## config.mk

```make
export PLATFORM = asap7
export DESIGN_NAME = otter_cu_fsm_mc
export DESIGN_NICKNAME = d
export VERILOG_FILES = /design/src/rtl/otter_cu_fsm_mc.sv
export SDC_FILE = /design/constraint.sdc
export NUM_CORES = 1
export LEC_CHECK = 0
export BUFFER_PORTS_ARGS = -buffer_cell BUFx2_ASAP7_75t_R
export CAP_MARGIN = 20
export CELL_PAD_IN_SITES_DETAIL_PLACEMENT = 1
export CELL_PAD_IN_SITES_GLOBAL_PLACEMENT = 1
export CORE_MARGIN = 1
export CORE_UTILIZATION = 33
export CORNER = BC
export DETAILED_ROUTE_END_ITERATION = 16
export GPL_ROUTABILITY_DRIVEN = 0
export PLACE_DENSITY = 0.81
export SYNTH_ARGS = -nofsm -noshare
export SYNTH_HDL_FRONTEND = slang
export SYNTH_SLANG_ARGS = --single-unit
```

## constraint.sdc

```tcl
# times in ps, capacitances in fF
create_clock -name CLK -period 290 [get_ports CLK]
set_input_delay 43.5 -clock CLK [delete_from_list [all_inputs] [get_ports CLK]]
set_output_delay 43.5 -clock CLK [all_outputs]
set_load 5 [all_outputs]
```

## src/rtl/otter_cu_fsm_mc.sv

```systemverilog
// ----------------------------------------------------------------------------
// otter_cu_fsm_mc
// Multicycle control FSM for the OTTER RV32I MCU. It sequences instruction
// fetch, execute, load wait/writeback and interrupt entry, and drives the PC,
// register file, memory and CSR enables. Instruction- and data-memory read
// latencies are parameters; read enables are held for that many cycles.
//
// Parameters:
//   IMEM_LAT  instruction-memory read latency in cycles (>=1)
//   DMEM_LAT  data-memory read latency in cycles (>=1)
//
// Ports:
//   CLK, RST             clock; synchronous active-high reset
//   ir_opcode, ir_funct3 instruction fields [6:0] and [14:12]
//   intr, mie            interrupt request (level) and global enable
//   PCWrite, regWrite    PC update / register-file write enables
//   memWE2, memRDEN1/2   data write, instruction read, data read enables
//   reset                PC reset
//   csr_WE               CSR write enable
//   int_taken, mret_exec interrupt-entry and mret strobes
//   state_o              present state (INIT=0 FETCH=1 EXEC=2 LD_WAIT=3
//                        WB=4 INTR=5)
//   illegal_o            only with CU_ILLEGAL_TRAP_EN: undefined opcode in
//                        EXEC (forces interrupt entry next cycle)
//
// Build option: define CU_ILLEGAL_TRAP_EN to trap undefined opcodes.
// ----------------------------------------------------------------------------
module otter_cu_fsm_mc #(
    parameter int unsigned IMEM_LAT = 1,
    parameter int unsigned DMEM_LAT = 1
) (
    input  logic       CLK,
    input  logic       RST,
    input  logic [6:0] ir_opcode,
    input  logic [2:0] ir_funct3,
    input  logic       intr,
    input  logic       mie,
    output logic       PCWrite,
    output logic       regWrite,
    output logic       memWE2,
    output logic       memRDEN1,
    output logic       memRDEN2,
    output logic       reset,
    output logic       csr_WE,
    output logic       int_taken,
    output logic       mret_exec,
    output logic [2:0] state_o
`ifdef CU_ILLEGAL_TRAP_EN
    ,
    output logic       illegal_o
`endif
);

    localparam int unsigned MAX_LAT = (IMEM_LAT > DMEM_LAT) ? IMEM_LAT : DMEM_LAT;
    localparam int unsigned CNT_W   = $clog2(MAX_LAT) + 1;
    localparam logic [CNT_W-1:0] IMEM_LAST = CNT_W'(IMEM_LAT - 1);
    localparam logic [CNT_W-1:0] DMEM_LAST = CNT_W'(DMEM_LAT - 1);

    localparam logic [6:0] OP_LOAD   = 7'b0000011;
    localparam logic [6:0] OP_STORE  = 7'b0100011;
    localparam logic [6:0] OP_BRANCH = 7'b1100011;
    localparam logic [6:0] OP_SYSTEM = 7'b1110011;
    localparam logic [6:0] OP_REG    = 7'b0110011;
    localparam logic [6:0] OP_IMM    = 7'b0010011;
    localparam logic [6:0] OP_JALR   = 7'b1100111;
    localparam logic [6:0] OP_JAL    = 7'b1101111;
    localparam logic [6:0] OP_LUI    = 7'b0110111;
    localparam logic [6:0] OP_AUIPC  = 7'b0010111;

    typedef enum logic [2:0] {
        ST_INIT    = 3'd0,
        ST_FETCH   = 3'd1,
        ST_EXEC    = 3'd2,
        ST_LD_WAIT = 3'd3,
        ST_WB      = 3'd4,
        ST_INTR    = 3'd5
    } state_t;

    state_t           ps, ns;
    logic [CNT_W-1:0] lat_cnt, cnt_next;
    logic             irq_req;

    assign irq_req = intr & mie;
    assign state_o = ps;

    always_ff @(posedge CLK) begin
        if (RST) begin
            ps      <= ST_INIT;
            lat_cnt <= '0;
        end else begin
            ps      <= ns;
            lat_cnt <= cnt_next;
        end
    end

    always_comb begin
        ns        = ps;
        cnt_next  = '0;
        PCWrite   = 1'b0;
        regWrite  = 1'b0;
        memWE2    = 1'b0;
        memRDEN1  = 1'b0;
        memRDEN2  = 1'b0;
        reset     = 1'b0;
        csr_WE    = 1'b0;
        int_taken = 1'b0;
        mret_exec = 1'b0;
`ifdef CU_ILLEGAL_TRAP_EN
        illegal_o = 1'b0;
`endif
        case (ps)
            ST_INIT: begin
                reset = 1'b1;
                ns    = ST_FETCH;
            end
            ST_FETCH: begin
                memRDEN1 = 1'b1;
                if (lat_cnt == IMEM_LAST) ns = ST_EXEC;
                else                      cnt_next = lat_cnt + 1'b1;
            end
            ST_EXEC: begin
                if (ir_opcode == OP_LOAD) begin
                    memRDEN2 = 1'b1;
                    if (DMEM_LAT == 1) begin
                        ns = ST_WB;
                    end else begin
                        // EXEC already counts as the first data-read cycle,
                        // so LD_WAIT picks the count up at 1.
                        ns       = ST_LD_WAIT;
                        cnt_next = CNT_W'(1);
                    end
                end else begin
                    PCWrite = 1'b1;
                    ns      = irq_req ? ST_INTR : ST_FETCH;
                    case (ir_opcode)
                        OP_REG, OP_IMM, OP_JALR, OP_JAL, OP_LUI, OP_AUIPC:
                            regWrite = 1'b1;
                        OP_STORE:
                            memWE2 = 1'b1;
                        OP_BRANCH: ;
                        OP_SYSTEM: begin
                            if (ir_funct3 == 3'b000) begin
                                mret_exec = 1'b1;
                            end else if (ir_funct3 != 3'b100) begin
                                csr_WE   = 1'b1;
                                regWrite = 1'b1;
                            end
                        end
                        default: begin
`ifdef CU_ILLEGAL_TRAP_EN
                            illegal_o = 1'b1;
                            ns        = ST_INTR;
`endif
                        end
                    endcase
                end
            end
            ST_LD_WAIT: begin
                memRDEN2 = 1'b1;
                if (lat_cnt == DMEM_LAST) ns = ST_WB;
                else                      cnt_next = lat_cnt + 1'b1;
            end
            ST_WB: begin
                regWrite = 1'b1;
                PCWrite  = 1'b1;
                ns       = irq_req ? ST_INTR : ST_FETCH;
            end
            ST_INTR: begin
                int_taken = 1'b1;
                PCWrite   = 1'b1;
                ns        = ST_FETCH;
            end
            default: ns = ST_INIT;
        endcase
    end

endmodule

```

# Word-level counts from Yosys, hierarchy flattened
# Cells that the tools add are included.
# classes
n_mul,0
reduce_logical,8
bitwise_logic,3
div_mod_pow,0
eq_ne,17
order_cmp,0
muxes,27
add_sub_neg,1
shifts,0
# ops
op,n
"== test 7 x 6 -> 1 bit, second input constant",3
"== test 7 bit, second input constant",3
2-to-1 mux 1 bit,18
case mux 3 bit (5 select lines),1
"== test 7 x 5 -> 1 bit, second input constant",2
2-to-1 mux 3 bit,4
case mux 1 bit (2 select lines),4
"== test 7 x 2 -> 1 bit, second input constant",1
"== test 3 x 2 -> 1 bit, second input constant",2
"== test 3 bit, second input constant",2
logical NOT 3 bit,2
OR reduction 2 bit,3
OR reduction 6 bit,1
"!= test 2 bit, second input constant",2
"== test 3 x 1 -> 1 bit, second input constant",1
"!= test 3 bit, second input constant",1
OR reduction 3 bit,1
NOT 1 bit,2
AND reduction 2 bit,1
"adder 1 bit, second input constant",1
AND 1 bit,1
# word_totals
out_inout_bits,12
romBits,0
inputBits,14
latch_bits,0
reg_bits,4
memories,0
ramBits,0

# Longest topological paths before layout
# Gate-level depths: netlist of run 1.
# depth
word_depth,6
mapped_depth,5
depth_no_buf,4

# Least setup slack after synthesis of run 1
# OpenSTA, ideal clock, no wires.
# synth_path
kind,register to output
start,register ps[0] (netlist: state_o[0])
end,output regWrite
stages_incl_launch_ff,6
n_path_buf,1
t_required_ps,246.5
path_slack_ps,90.5
arrival_time_ps,156.0
cell_sequence,DFFHQNx1 > BUFx6f > AND2x4 > AND5x2 > AND4x2 > AO221x2
# synth_between
elab_chain_cells,2
# synth_lines
element,line,source
start: declaration,79,"state_t ps, ns;"
start signal: assignment,91,ps <= ns;
== test 3 bit / == test 3 x 2 -> 1 bit (equally long branches),111,case (ps)
case mux 1 bit (2 select lines) (*),111,
end: declaration,39,"output logic regWrite,"
# Mark *: on every way between the ends. The rest lies on a longest branch, timed or not.

# Worst setup path after layout of run 1
# Same ends and word-level chain as after synthesis.

==> impl.org, run 1 <==
** Timing
- The final number of max-transition violations was 0.
- For the pin with the worst max-slew slack, the measured transition is about 57 ps.
- The hold violation total from the final report is 0.
- Headroom to the max-slew limit :: between 80 and 90%
- Setup repair after global routing left no endpoint under its margin.
- The clock period could shrink to roughly 240 ps.
- Static timing analysis puts the maximum clock frequency at between 4 and 5 GHz.
- Final setup violation count :: 0
- Final TNS setup :: 0 ps
- Post-route clock period utilization :: roughly 80%
- Worst-case clock skew :: roughly 1.3 ps
- After layout, the worst setup slack is ~52 ps.

** Floorplanning
- Die H :: between 6 and 7 microns
- Row generation in the floorplan step produced 14 rows.
- The floorplan step defined a die boundary enclosing around 37 sq um.
- Core outline area :: roughly 15 sq um
- During I/O placement, the number of pins put on the boundary was 26.
- Initial Util :: between 30% and 40%
- The floorplan step set the die width to 6.113 microns.

** Finish
- Excluding fillers, the count of instances in the completed layout stands at 102.
- Relative to the synthesized area, the layout overhead comes to 44.39%.
- Of the cells placed in the final design, the portion with a size suffix greater than 1 is 58.11%.
- The layout has 141 filler cells.
- Fin util :: 52.67%
- The net count of the finished layout is 90.
- Antenna diode instance count :: 0
- After routing the design area is around 8.1 sq um.

** Placed design
- The wire-length estimate of the detail-placed layout is between 100 and 150 microns.
- Dpl cells :: between 90 and 100
- Summing all placed instances gives a cell area of approximately 7.8 sq um.
- OpenSTA, run right after detailed placement, puts the worst setup slack at around 80 ps.
- In this run the tool buffered the top-level ports with 25 buffer cells.

** Setup path
- On the worst path, the slowest cell contributes a delay of 56 ps.
- Number of cell instances on the worst register-to-register path :: 4
- Counting buffers and inverters, the worst setup path is 5 cells deep.
- Critical path start-end classification :: register to output port
- Of all nets on the critical path, the largest fanout is 9.
- STA classifies the critical path startpoint as a register.
- Among all stages on the critical path, the largest delay is contributed by DFFHQNx1.
- Data on the critical path is required at its endpoint by 247 ps.
- STA classifies the critical path endpoint as an output port.
- Data arrival at the endpoint of the critical path :: 194 ps
- Cell-by-cell trace of the critical path :: AND2x4 -> AND5x2 -> AND4x2 -> AO221x2 -> BUFx2
- The number of buffers and inverters on the critical path is 1.
- Among cell families on the critical path, the largest total delay comes from simple AND/OR/NAND/NOR gates.

** Min path
- The path class of the tightest hold or removal check is primary input to register.
- Along the worst hold path, the cell count comes to 3.

** Clocking
- The clock passes through at most 2 buffers.
- Worst skew pair latency :: between 20 and 30 ps
- Clock transition time at the flip-flop clock pins of the worst setup and hold paths :: 8 ps
- Clock H-tree levels :: 1
- Post-CTS Repair Setup Buffers :: 0
- Buffer cell driving the clock tree root :: BUFx2
- Count of clock tree sinks :: 4
- After clock tree synthesis, the repair step resized 0 gates.
- Counting the buffers created by CTS gives 3.
- Hold repair after CTS inserted 0 buffers.
- TritonCTS built the clock tree.

** Logic synthesis
- Combined area of all synthesized cells :: 5.584 sq um
- The synthesized design contains 4 register bits.
- For this run, the leading register cell type out of synthesis is DFFHQNx1.
- Cells after Synth :: between 40 and 50
- For this run, the number of Yosys warnings is 1.
- Syn Nets :: 63
- Counting flops with an async set or reset pin after synthesis yields a share of 0%.
- Sequential cells were found to cover 20.89% of the synthesized design area.
- The average instance in the mapped netlist occupies between 0.1 and 0.15 sq um.
- Distinct cells, synth :: 23

** Pwr
- Proportion of total power due to net switching :: around 32%
- Net switching power :: around 0.000022 W
- VDD sags by at most roughly 1.1 mV.
- Leakage Power :: between 4 and 5 nW
- PD cells :: ~8400 nW/um^2
- In this run, the combinational gates consume 31.1% of the power.
- Internal portion of total power :: roughly 0.000046 W
- In this run, the clock network consumes between 30% and 40% of the power.
- Registers are responsible for about a third of the overall power.

** Job
- # Max-Cap Violations :: 0

** Detailed routing
- Remaining routing DRC violations :: 0
- Routed length per placed instance :: between 1 and 1.5 microns
- For this block, the initial DRC count from the detailed router was 6.
- Detailed routing inserted a total of 533 vias.
- Number of vias per cell after detailed routing :: roughly 5.2
- Before antenna repair, the detailed router went through 2 iterations.
- Summed over all layers, the routed wires come to between 100 and 150 microns.
- Final ANT Viol Nets :: 0

** Global route
- Vias in the first global route :: between 500 and 600
- The first global-routing pass estimated between 200 and 250 microns of wire.
- Tot GR Track Use :: around 5.3%
- Entering global routing, the biggest net connects 10 pins.
- Summed over all layers, the global routing overflow is 0.

** Outcome
- Run status :: finished, final reports clean
-- layout make-up --
cell class                      count  area (sq um)  area share, %
Tie cell                            1       0.04374         0.5425
Multi-Input combinational cell     34         3.660          45.39
Sequential cell                     4         1.166          14.47
Inverter                            7        0.3353          4.159
Clock buffer                        3        0.2187          2.712
Timing Repair Buffer               25         1.823          22.60
Tap cell                           28        0.8165          10.13
-- state kept, by name, indices dropped and copies added, names as in the netlist --
register	count
state_o	3
lat_cnt	1
-- power groups by stage --
stage	Clock, W	Combinational (W)	Sequential [W]
6_report	0.0000230	0.0000212	0.0000239
5_1_grt	0.0000248	0.0000222	0.0000240
4_1_cts	0.0000236	0.0000214	0.0000239
3_5_place_dp	0	0.0000213	0.0000243
3_3_place_gp	0	0.0000211	0.0000243
2_1_floorplan	0	0.0000155	0.0000227
-- cell usage after synthesis (2+ instances only) --
| master | n | area share (%) |
|---|---|---|
| AND4x1 | 3 | 5.5 |
| INVx1 | 6 | 4.7 |
| AND2x2 | 3 | 4.7 |
| AO21x1 | 2 | 3.1 |
| DFFHQNx1 | 4 | 21 |
| OR3x1 | 2 | 3.1 |
| AND3x1 | 7 | 11 |
| NOR2x1 | 2 | 3.1 |
| OA21x2 | 3 | 5.5 |
| OA211x2 | 2 | 4.2 |
| BUFx6f | 2 | 5.2 |
| NAND2x1 | 2 | 3.1 |
-- worst reg2reg max path: stages (launching register included) --
cell	delay, ps
DFFHQNx1	53
INVx1	25
AND2x2	20
OA21x2	16
OA21x2	16
-- worst paths after layout --
check	from	end	slack [ps]
setup / recovery	state_o[0]	regWrite	52
hold / removal	RST	state_o[1]	36
setup reg to reg	state_o[2]	state_o[2]	151
hold reg to reg	lat_cnt	state_o[0]	59
-- kinds of logic after synthesis --
group / after synthesis / synth area share (%)
AOI/OAI and AO/OA: 9 / 18.80
other: 1 / 0.7833
xor gates and xnor gates: 1 / 2.872
and+or+nand+nor: 24 / 43.86
DFF: 4 / 20.89
buffers and inverters: 10 / 12.79
-- per-stage QoR --
stage | hold WS (ps) | total power (W)
after floorplan | 49.61 | 0.00003820
final | 36.03 | 0.00006808
after global routing | 36.14 | 0.00007098
after global placement | 59.13 | 0.00004542
after CTS | 35.74 | 0.00006886
after detailed placement | 59.62 | 0.00004563
-- metal layers --
| layer | wire length [microns] | track usage (%) | part of all wire (%) | up-vias |
|---|---|---|---|---|
| M5 | 10 | 3.883 | 6.9 | 0 |
| M7 | 0 | 0 | 0 | - |
| M6 | 0 | 0 | 0 | 0 |
| M3 | 65 | 9.442 | 45 | 33 |
| M2 | 53 | 10.68 | 37 | 263 |
| M1 | - | - | - | 221 |
| M4 | 16 | 2.125 | 11 | 16 |
-- placed cells by master, fill, tap and decap left out --
cell and n:
NAND2x1 2, AND5x2 1, OR4x1 1, DFFHQNx1 4, OR3x1 2, AOI211x1 1
OA21x2 3, INVx1 6, AO221x2 1, AND4x2 1, NOR2x1 2, TIELOx1 1
OA211x2 2, AO21x1 2, OR2x2 1, AND4x1 3, BUFx2 28, AND3x1 7
INVx3 1, XNOR2x2 1, AND2x4 1, AND2x2 3
Power figures use the tool's default switching activity.
==> run 2, diff against run 1 <==
Settings changed: ABC_AREA from default to 1, CORE_UTILIZATION 33 to 32, PLACE_DENSITY 0.81 to 0.76.
Clock period 290 ps to 220 ps, I/O delays scaled along.
==> impl.org, run 2 <==
** Finish
- The library cell used most frequently in the layout, excluding fill and tap cells, is BUFx2.
- The fraction of layout instances using a drive strength above 1 was 48.86% (-9.2 points).
- Highest-count cells in the layout ignoring fill and taps :: BUFx2 (28), NOR2x1 (12), NAND2x1 (8)
- Max reg flops :: 3 (unchanged)
- The final cell area excluding filler cells was 9.579 sq um (+19%).
- Total Nets Final :: 104 (+16%)
- The antenna diode instance count came to 0 (unchanged).
- Relative to the synthesized area, the layout overhead comes to 45.03%.
- The fill cell total of the finished layout was 158 (+12%).

** Detailed routing
- The vias per cell is 4.967 (-5.0%).
- The post-detailed-route count of antenna-violating nets is 0 (unchanged).
- The via count came to 596 (+12%).
- M2 layer wirelength in the final routing :: 56 microns (+5.7%)
- Detail Route M3 WL :: 58 microns (-11%)
- M4 routed WL :: 14 microns (-13%)
- Remaining routing DRC violations :: 0 (unchanged)
- Number of detailed-routing iterations run before antenna repair :: 1 (-1)
- Starting DRT DRC Count :: 0 (-6)
- Routed length per placed instance :: 1.167 microns (-18%)
- Final wirelength :: 140 microns (-3.4%)

** Logic synthesis
- Yosys top cell area share :: 17.66% (-3.2 points)
- The total of warnings raised by yosys came to 1 (unchanged).
- Syn Nets :: 74 (+17%)
- Async S/R FF share, synth :: 0% (unchanged)
- NOR2x1 is the most common cell in the netlist.
- By area the synthesized netlist is led by DFFHQNx1 (18%), NOR2x1 (16%), NAND2x1 (11%).
- The count of cell types in the netlist is 23 (unchanged).
- The average cell area after synthesis is 0.1101 sq um (-3.4%).
- Register area share after synthesis :: 17.66% (-3.2 points)
- Ys flop type :: DFFHQNx1
- Post-synth top area cell :: DFFHQNx1
- By count the netlist is led by NOR2x1 (12), NAND2x1 (8), INVx1 (7).
- The number of flip-flops and latches in the synthesized netlist was 4 (unchanged).
- The number of instances in the synthesized netlist is 60 (+22%).
- Combined area of all synthesized cells :: 6.605 sq um (+18%)

** Pwr
- Proportion of total power due to net switching :: 37.60% (+5.2 points)
- Leakage Power :: 5.672 nW (+13%)
- The maximum resistive drop on vdd came to 2.884 mV (+170%).
- The power density of the placed cells is 11,360 nW/um^2 (+35%).
- Net switching power :: 0.00004091 W (+85%)
- Overall Power :: 0.0001088 W (+60%)
- Sequential power share :: 32.2% (-2.9 points)
- Comb power frac :: 42.0% (+11 points)
- Proportion of power drawn by the clock network :: 25.9% (-7.9 points)
- The cell-internal power is 0.00006788 W (+48%).

** Global route
- The largest net degree at the start of global routing came to 7 (-3).
- The global-route wire length before repair is 241 microns (+2.1%).
- The via count of the first global-routing pass came to 600 (+7.0%).
- The combined global-route utilization of all metal layers came to 4.583% (-0.68 points).
- The overall overflow remaining after global route was 0 (unchanged).

** Setup path
- The required time of the worst setup path is 187 ps (-59 ps).
- The critical path data arrival time came to 172 ps (-23 ps).
- Critical path start-end classification :: register to output port
- The worst setup path is launched from a register.
- The number of cells on the worst reg-to-reg path came to 4 (unchanged).
- STA classifies the critical path endpoint as an output port.
- Critical register-to-register path startpoint :: state_o[2]
- The flop-to-flop setup slack is 85 ps (-67 ps).
- Destination of the worst register-to-register timing path :: state_o[1]
- The largest fanout of any net on the critical path is 6 (-3).

** Floorplanning
- Floorplan die width :: 6.543 microns (+7.0%)
- The floorplan die height came to 6.543 microns (+7.0%).
- The die footprint is 42.81 sq um (+15%).
- The area inside the core boundary came to 19.36 sq um (+26%).
- Initial Util :: 34.11% (-2.4 points)
- Num rows :: 16 (+2)
- I/O pin total :: 26 (unchanged)

** Timing
- Final setup violation count :: 0 (unchanged)
- The setup clock skew after layout was 0.7789 ps (-0.5292 ps).
- Max Slew Vio Count :: 0 (unchanged)
- Setup repair after global routing missed its margin :: no
- The worst path uses 93.03% of the clock period.
- Final TNS setup :: 0 ps (unchanged)
- Final hold violations :: 0 (unchanged)
- Shortest clock period the worst path allows after layout :: 204.7 ps
- Timing would allow up to roughly 4.9 GHz.
- Minimum setup slack in the final design :: 15.34 ps (-36.79 ps)
- The worst slew margin relative to its limit is 78.94% (-3.2 points).
- Worst-margin pin slew :: 67.39 ps (+10.32 ps)

** Clocking
- The number of buffers on the longest clock path is 2 (unchanged).
- The setup fix buffers added after clock tree synthesis came to 0 (unchanged).
- TritonCTS built the clock tree.
- Worst skew pair latency :: 25 ps (about the same)
- The CTS sink count is 4 (unchanged).
- The number of hold buffers added after CTS was 0 (unchanged).
- The clock transition at the registers of the reported paths is 7 ps (about the same).
- The number of H-tree branching levels came to 1 (unchanged).
- The number of CTS-inserted buffers was 3 (unchanged).
- Buffer cell driving the clock tree root :: BUFx2
- CTS-repair resized insts :: 0 (unchanged)

** Placed design
- The detailed placer's ending HPWL is 126 microns (+3.9%).
- The cell area after placement came to 9.360 sq um (+19%).
- The number of port buffers is 25 (unchanged).
- Pre-CTS WS :: 41.92 ps (-38.28 ps)

** Min path
- Worst hold path depth :: 2 (-1)
- Min-Delay Startpoint :: RST
- Hold Crit Endpoint :: state_o[0]
- The tightest min-delay check is of the primary input to register type.

** Job
- # Max-Cap Violations :: 0 (unchanged)

** Outcome
- The flow ran to the end, and the final reports show no timing, DRC or antenna violations.
## run 2: cell types whose count changed after synthesis, sizes merged, moves of 2 or more
cell	before	now
BUF	3	0
OA211	2	0
NAND2	2	9
AND3	7	3
INV	7	10
OAI21	0	2
NOR2	2	12
AOI21	0	5
## run 2: cells by family (layout without fill, tap and decap cells)
family	count (synthesis)	after routing	synth area share, %
and+or+nand+nor	34	34	52.98
AOI/OAI and AO/OA	11	11	19.43
buffers and inverters	10	38	9.272
other	1	1	0.6623
DFF	4	4	17.66
## run 2: metal layers
metal  global-route usage [%]  share of wire, %  up-vias
M4                      3.000                10       16
M6                          0                 0        0
M2                      8.703                40      297
M5                      3.279               7.9        0
M3                      7.843                41       35
M1                          -                 -      248
M7                          0                 0        -
## run 2: power groups by stage
stage	logic, W	clock network [W]	registers, W
floorplan	0.0000314	0	0.0000350
global placement	0.0000458	0	0.0000353
CTS	0.0000461	0.0000285	0.0000350
global route	0.0000478	0.0000306	0.0000352
detailed placement	0.0000460	0	0.0000355
finish	0.0000457	0.0000281	0.0000350
## run 2: cell type report
type / count / area (sq um) / share of cell area (%)
Timing Repair Buffer: 25 / 1.823 / 19.03
Multi-Input combinational cell: 45 / 4.782 / 49.92
Tap cell: 32 / 0.9331 / 9.741
Clock buffer: 3 / 0.2187 / 2.283
Sequential cell: 4 / 1.166 / 12.18
Inverter: 10 / 0.6124 / 6.393
Tie cell: 1 / 0.04374 / 0.4566
## run 2: through the flow
step / hold WS (ps) / util [%] / instances
5_1_grt: 13.78 / 49.47 / 120
3_3_place_gp: 41.00 / 48.34 / 117
3_5_place_dp: 41.01 / 48.34 / 117
6_report: 14.48 / 49.47 / 120
4_1_cts: 14.29 / 49.47 / 120
2_1_floorplan: 27.73 / - / 60
## run 2: worst max-delay path, cell delays in order (launching register included)
cell      delay (ps)
DFFHQNx1          61
NAND2x2           21
NOR2x1            19
AOI21x1           16
AOI21x1            8
BUFx2             20
## run 2: worst max-delay path by stage
stage,from,to,slack (ps),cells after the start
3_5_place_dp,state_o[1],regWrite,42,5
6_report,state_o[1],regWrite,15,5
3_3_place_gp,state_o[1],regWrite,43,5
2_1_floorplan,state_o[1],memWE2,51,3
4_1_cts,state_o[1],regWrite,14,5
5_1_grt,state_o[1],regWrite,8,5
==> run 3, diff against run 2 <==
Settings changed: PLACE_DENSITY 0.76 to default, PLACE_DENSITY_LB_ADDON from default to 0.1.
==> impl.org, run 3 (synthesis gave the netlist of run 2 again) <==
** Timing
- The post-route minimum period was 204.5 ps (-0.1807 ps).
- The ratio of final minimum period to clock period is 92.95% (about the same).
- The hold violation total from the final report came to 0 (unchanged).
- Worst-margin pin slew :: 67.48 ps (+0.08563 ps)
- The setup clock skew after layout is 1.139 ps (+0.3597 ps).
- Headroom to the max-slew limit :: 78.91% (about the same)
- The accumulated negative setup slack was 0 ps (unchanged).
- Final Hold Slack :: 14.66 ps (+0.1839 ps)
- Setup repair after global routing missed its margin :: no
- The maximum clock frequency is 4.890 GHz (about the same).
- The final number of max-transition violations was 0 (unchanged).
- The count of final setup violators is 0 (unchanged).

** Clocking
- The setup fix buffers added after clock tree synthesis was 0 (unchanged).
- Worst skew pair latency :: 25 ps (about the same)
- The clock transition at the registers of the reported paths came to 8 ps (about the same).
- CTS-repair resized insts :: 0 (unchanged)
- The number of hold buffers added after CTS was 0 (unchanged).
- TritonCTS built the clock tree.
- The number of buffers on the longest clock path is 2 (unchanged).
- Number of buffers created by CTS :: 3 (unchanged)
- Buffer cell driving the clock tree root :: BUFx2
- The CTS sink count came to 4 (unchanged).
- Clock H-tree levels :: 1 (unchanged)

** Placed design
- Count of input and output buffers :: 25 (unchanged)
- The cell total after placement came to 117 (unchanged).
- HPWL after DPL :: 130.5 microns (+3.6%)

** Detailed routing
- Number of detailed-routing iterations run before antenna repair :: 2 (+1)
- Starting DRT DRC Count :: 3 (+3)
- Number of vias per cell after detailed routing :: 4.792 (-3.5%)
- Routed length per placed instance :: 1.150 microns (-1.4%)
- The residual DRC count was 0 (unchanged).
- The post-detailed-route count of antenna-violating nets came to 0 (unchanged).
- The via count is 575 (-3.5%).
- The total wirelength of the detailed-routed design came to 138 microns (-1.4%).

** Setup path
- The count of buffering cells on the critical path with inverters included came to 1 (unchanged).
- The setup path with the least slack is of type register to output port.
- The slowest stage of the critical path belongs to the cell DFFHQNx1.
- Critical register-to-register path startpoint :: state_o[2]
- Destination of the worst register-to-register timing path :: state_o[1]
- Logic depth of the worst path, buffers included :: 5 (unchanged)
- Grouping stages by cell kind, the critical path spends the most delay in flip-flops.
- The worst setup path is launched from a register.
- The critical path data arrival time is 171 ps (about the same).
- The number of cells on the worst reg-to-reg path came to 4 (unchanged).
- The flop-to-flop setup slack is 85 ps (about the same).
- Cell with the most instances on the worst path :: AOI21x1
- Endpoint kind of the worst setup timing path :: output port
- Traced cell by cell, the critical path runs through NAND2x2 -> NOR2x1 -> AOI21x1 -> AOI21x1 -> BUFx2.
- The most critical setup path has its endpoint at regWrite.
- Worst setup path startpoint :: state_o[1]
- The required time of the worst setup path is 187 ps (about the same).
- Maximum fanout count along the critical path :: 6 (unchanged)
- Worst path max stage delay :: 61 ps (about the same)

** Finish
- Most frequent standard cell in the layout excluding fill and tap cells :: BUFx2
- Fin util :: 49.47% (unchanged)
- Area added between synthesis and finish :: 45.03% (unchanged)
- In the layout the commonest cells are BUFx2 (28), NOR2x1 (12), NAND2x1 (8).
- The number of cells in the finished layout apart from fillers is 120 (unchanged).
- Fraction of final layout cells with drive strength greater than 1 :: 48.86% (unchanged)
- Max reg flops :: 3 (unchanged)
- Antenna diode instance count :: 0 (unchanged)
- The final-stage net count is 104 (unchanged).

** Pwr
- The static leakage came to 5.672 nW (unchanged).
- PD cells :: 11,380 nW/um^2 (+0.23%)
- The total power after layout came to 0.0001090 W (+0.23%).
- The maximum resistive drop on vdd is 3.813 mV (+32%).

** Floorplanning
- The starting density of the core is 34.11% (unchanged).
- Num rows :: 16 (unchanged)
- The area inside the core boundary came to 19.36 sq um (unchanged).
- The overall die width came to 6.543 microns (unchanged).
- I/O pin total :: 26 (unchanged)
- The die footprint came to 42.81 sq um (unchanged).
- The floorplan die height is 6.543 microns (unchanged).

** Min path
- In this run the worst hold path is classified as primary input to register.

** Global route
- Global-route wire length before repair :: 246 microns (+2.1%)
- The largest net degree at the start of global routing came to 7 (unchanged).
- Residual overflow from global routing :: 0 (unchanged)
- The combined global-route utilization of all metal layers is 4.511% (-0.073 points).
- Vias in the first global route :: 649 (+8.2%)

** Job
- The max capacitance violation total is 0 (unchanged).

** Outcome
- Run status :: finished, final reports clean
## run 3: cell counts in the layout (fill, tap and decap cells not counted)
Identical to the previous run, type by type.
## run 3: layer usage
layer / global-route usage [%] / wire [microns]
M2: 8.761 / 56
M3: 8.824 / 59
M4: 2.800 / 14
M5: 1.639 / 8
M6: 0 / 0
M7: 0 / 0
## run 3: per-stage QoR
stage / area, sq um / worst slack [ps]
floorplan: 6.605 / 51.05
global placement: 9.360 / 43.32
detailed placement: 9.360 / 42.56
CTS: 9.579 / 14.32
global route: 9.579 / 8.638
finish: 9.579 / 15.52
## run 3: area by class of cell
type                            count  area (sq um)
Inverter                           10        0.6124
Sequential cell                     4         1.166
Multi-Input combinational cell     45         4.782
Tie cell                            1       0.04374
Timing Repair Buffer               25         1.823
Fill cell                         163         9.783
Clock buffer                        3        0.2187
Tap cell                           32        0.9331
## run 3: power breakdown
group          switching [W]  leakage, nW  internal [W]
Clock              0.0000108        0.130     0.0000179
Sequential        0.00000492        0.636     0.0000299
Combinational      0.0000255         4.91     0.0000200
## run 3: worst min path at each step
stage	from	endpoint	slack, ps	cells after the start
floorplan	RST	state_o[0]	28	1
global placement	RST	state_o[0]	41	2
detailed placement	RST	state_o[0]	42	2
CTS	RST	state_o[0]	14	2
global route	RST	state_o[0]	14	2
finish	RST	state_o[0]	15	2
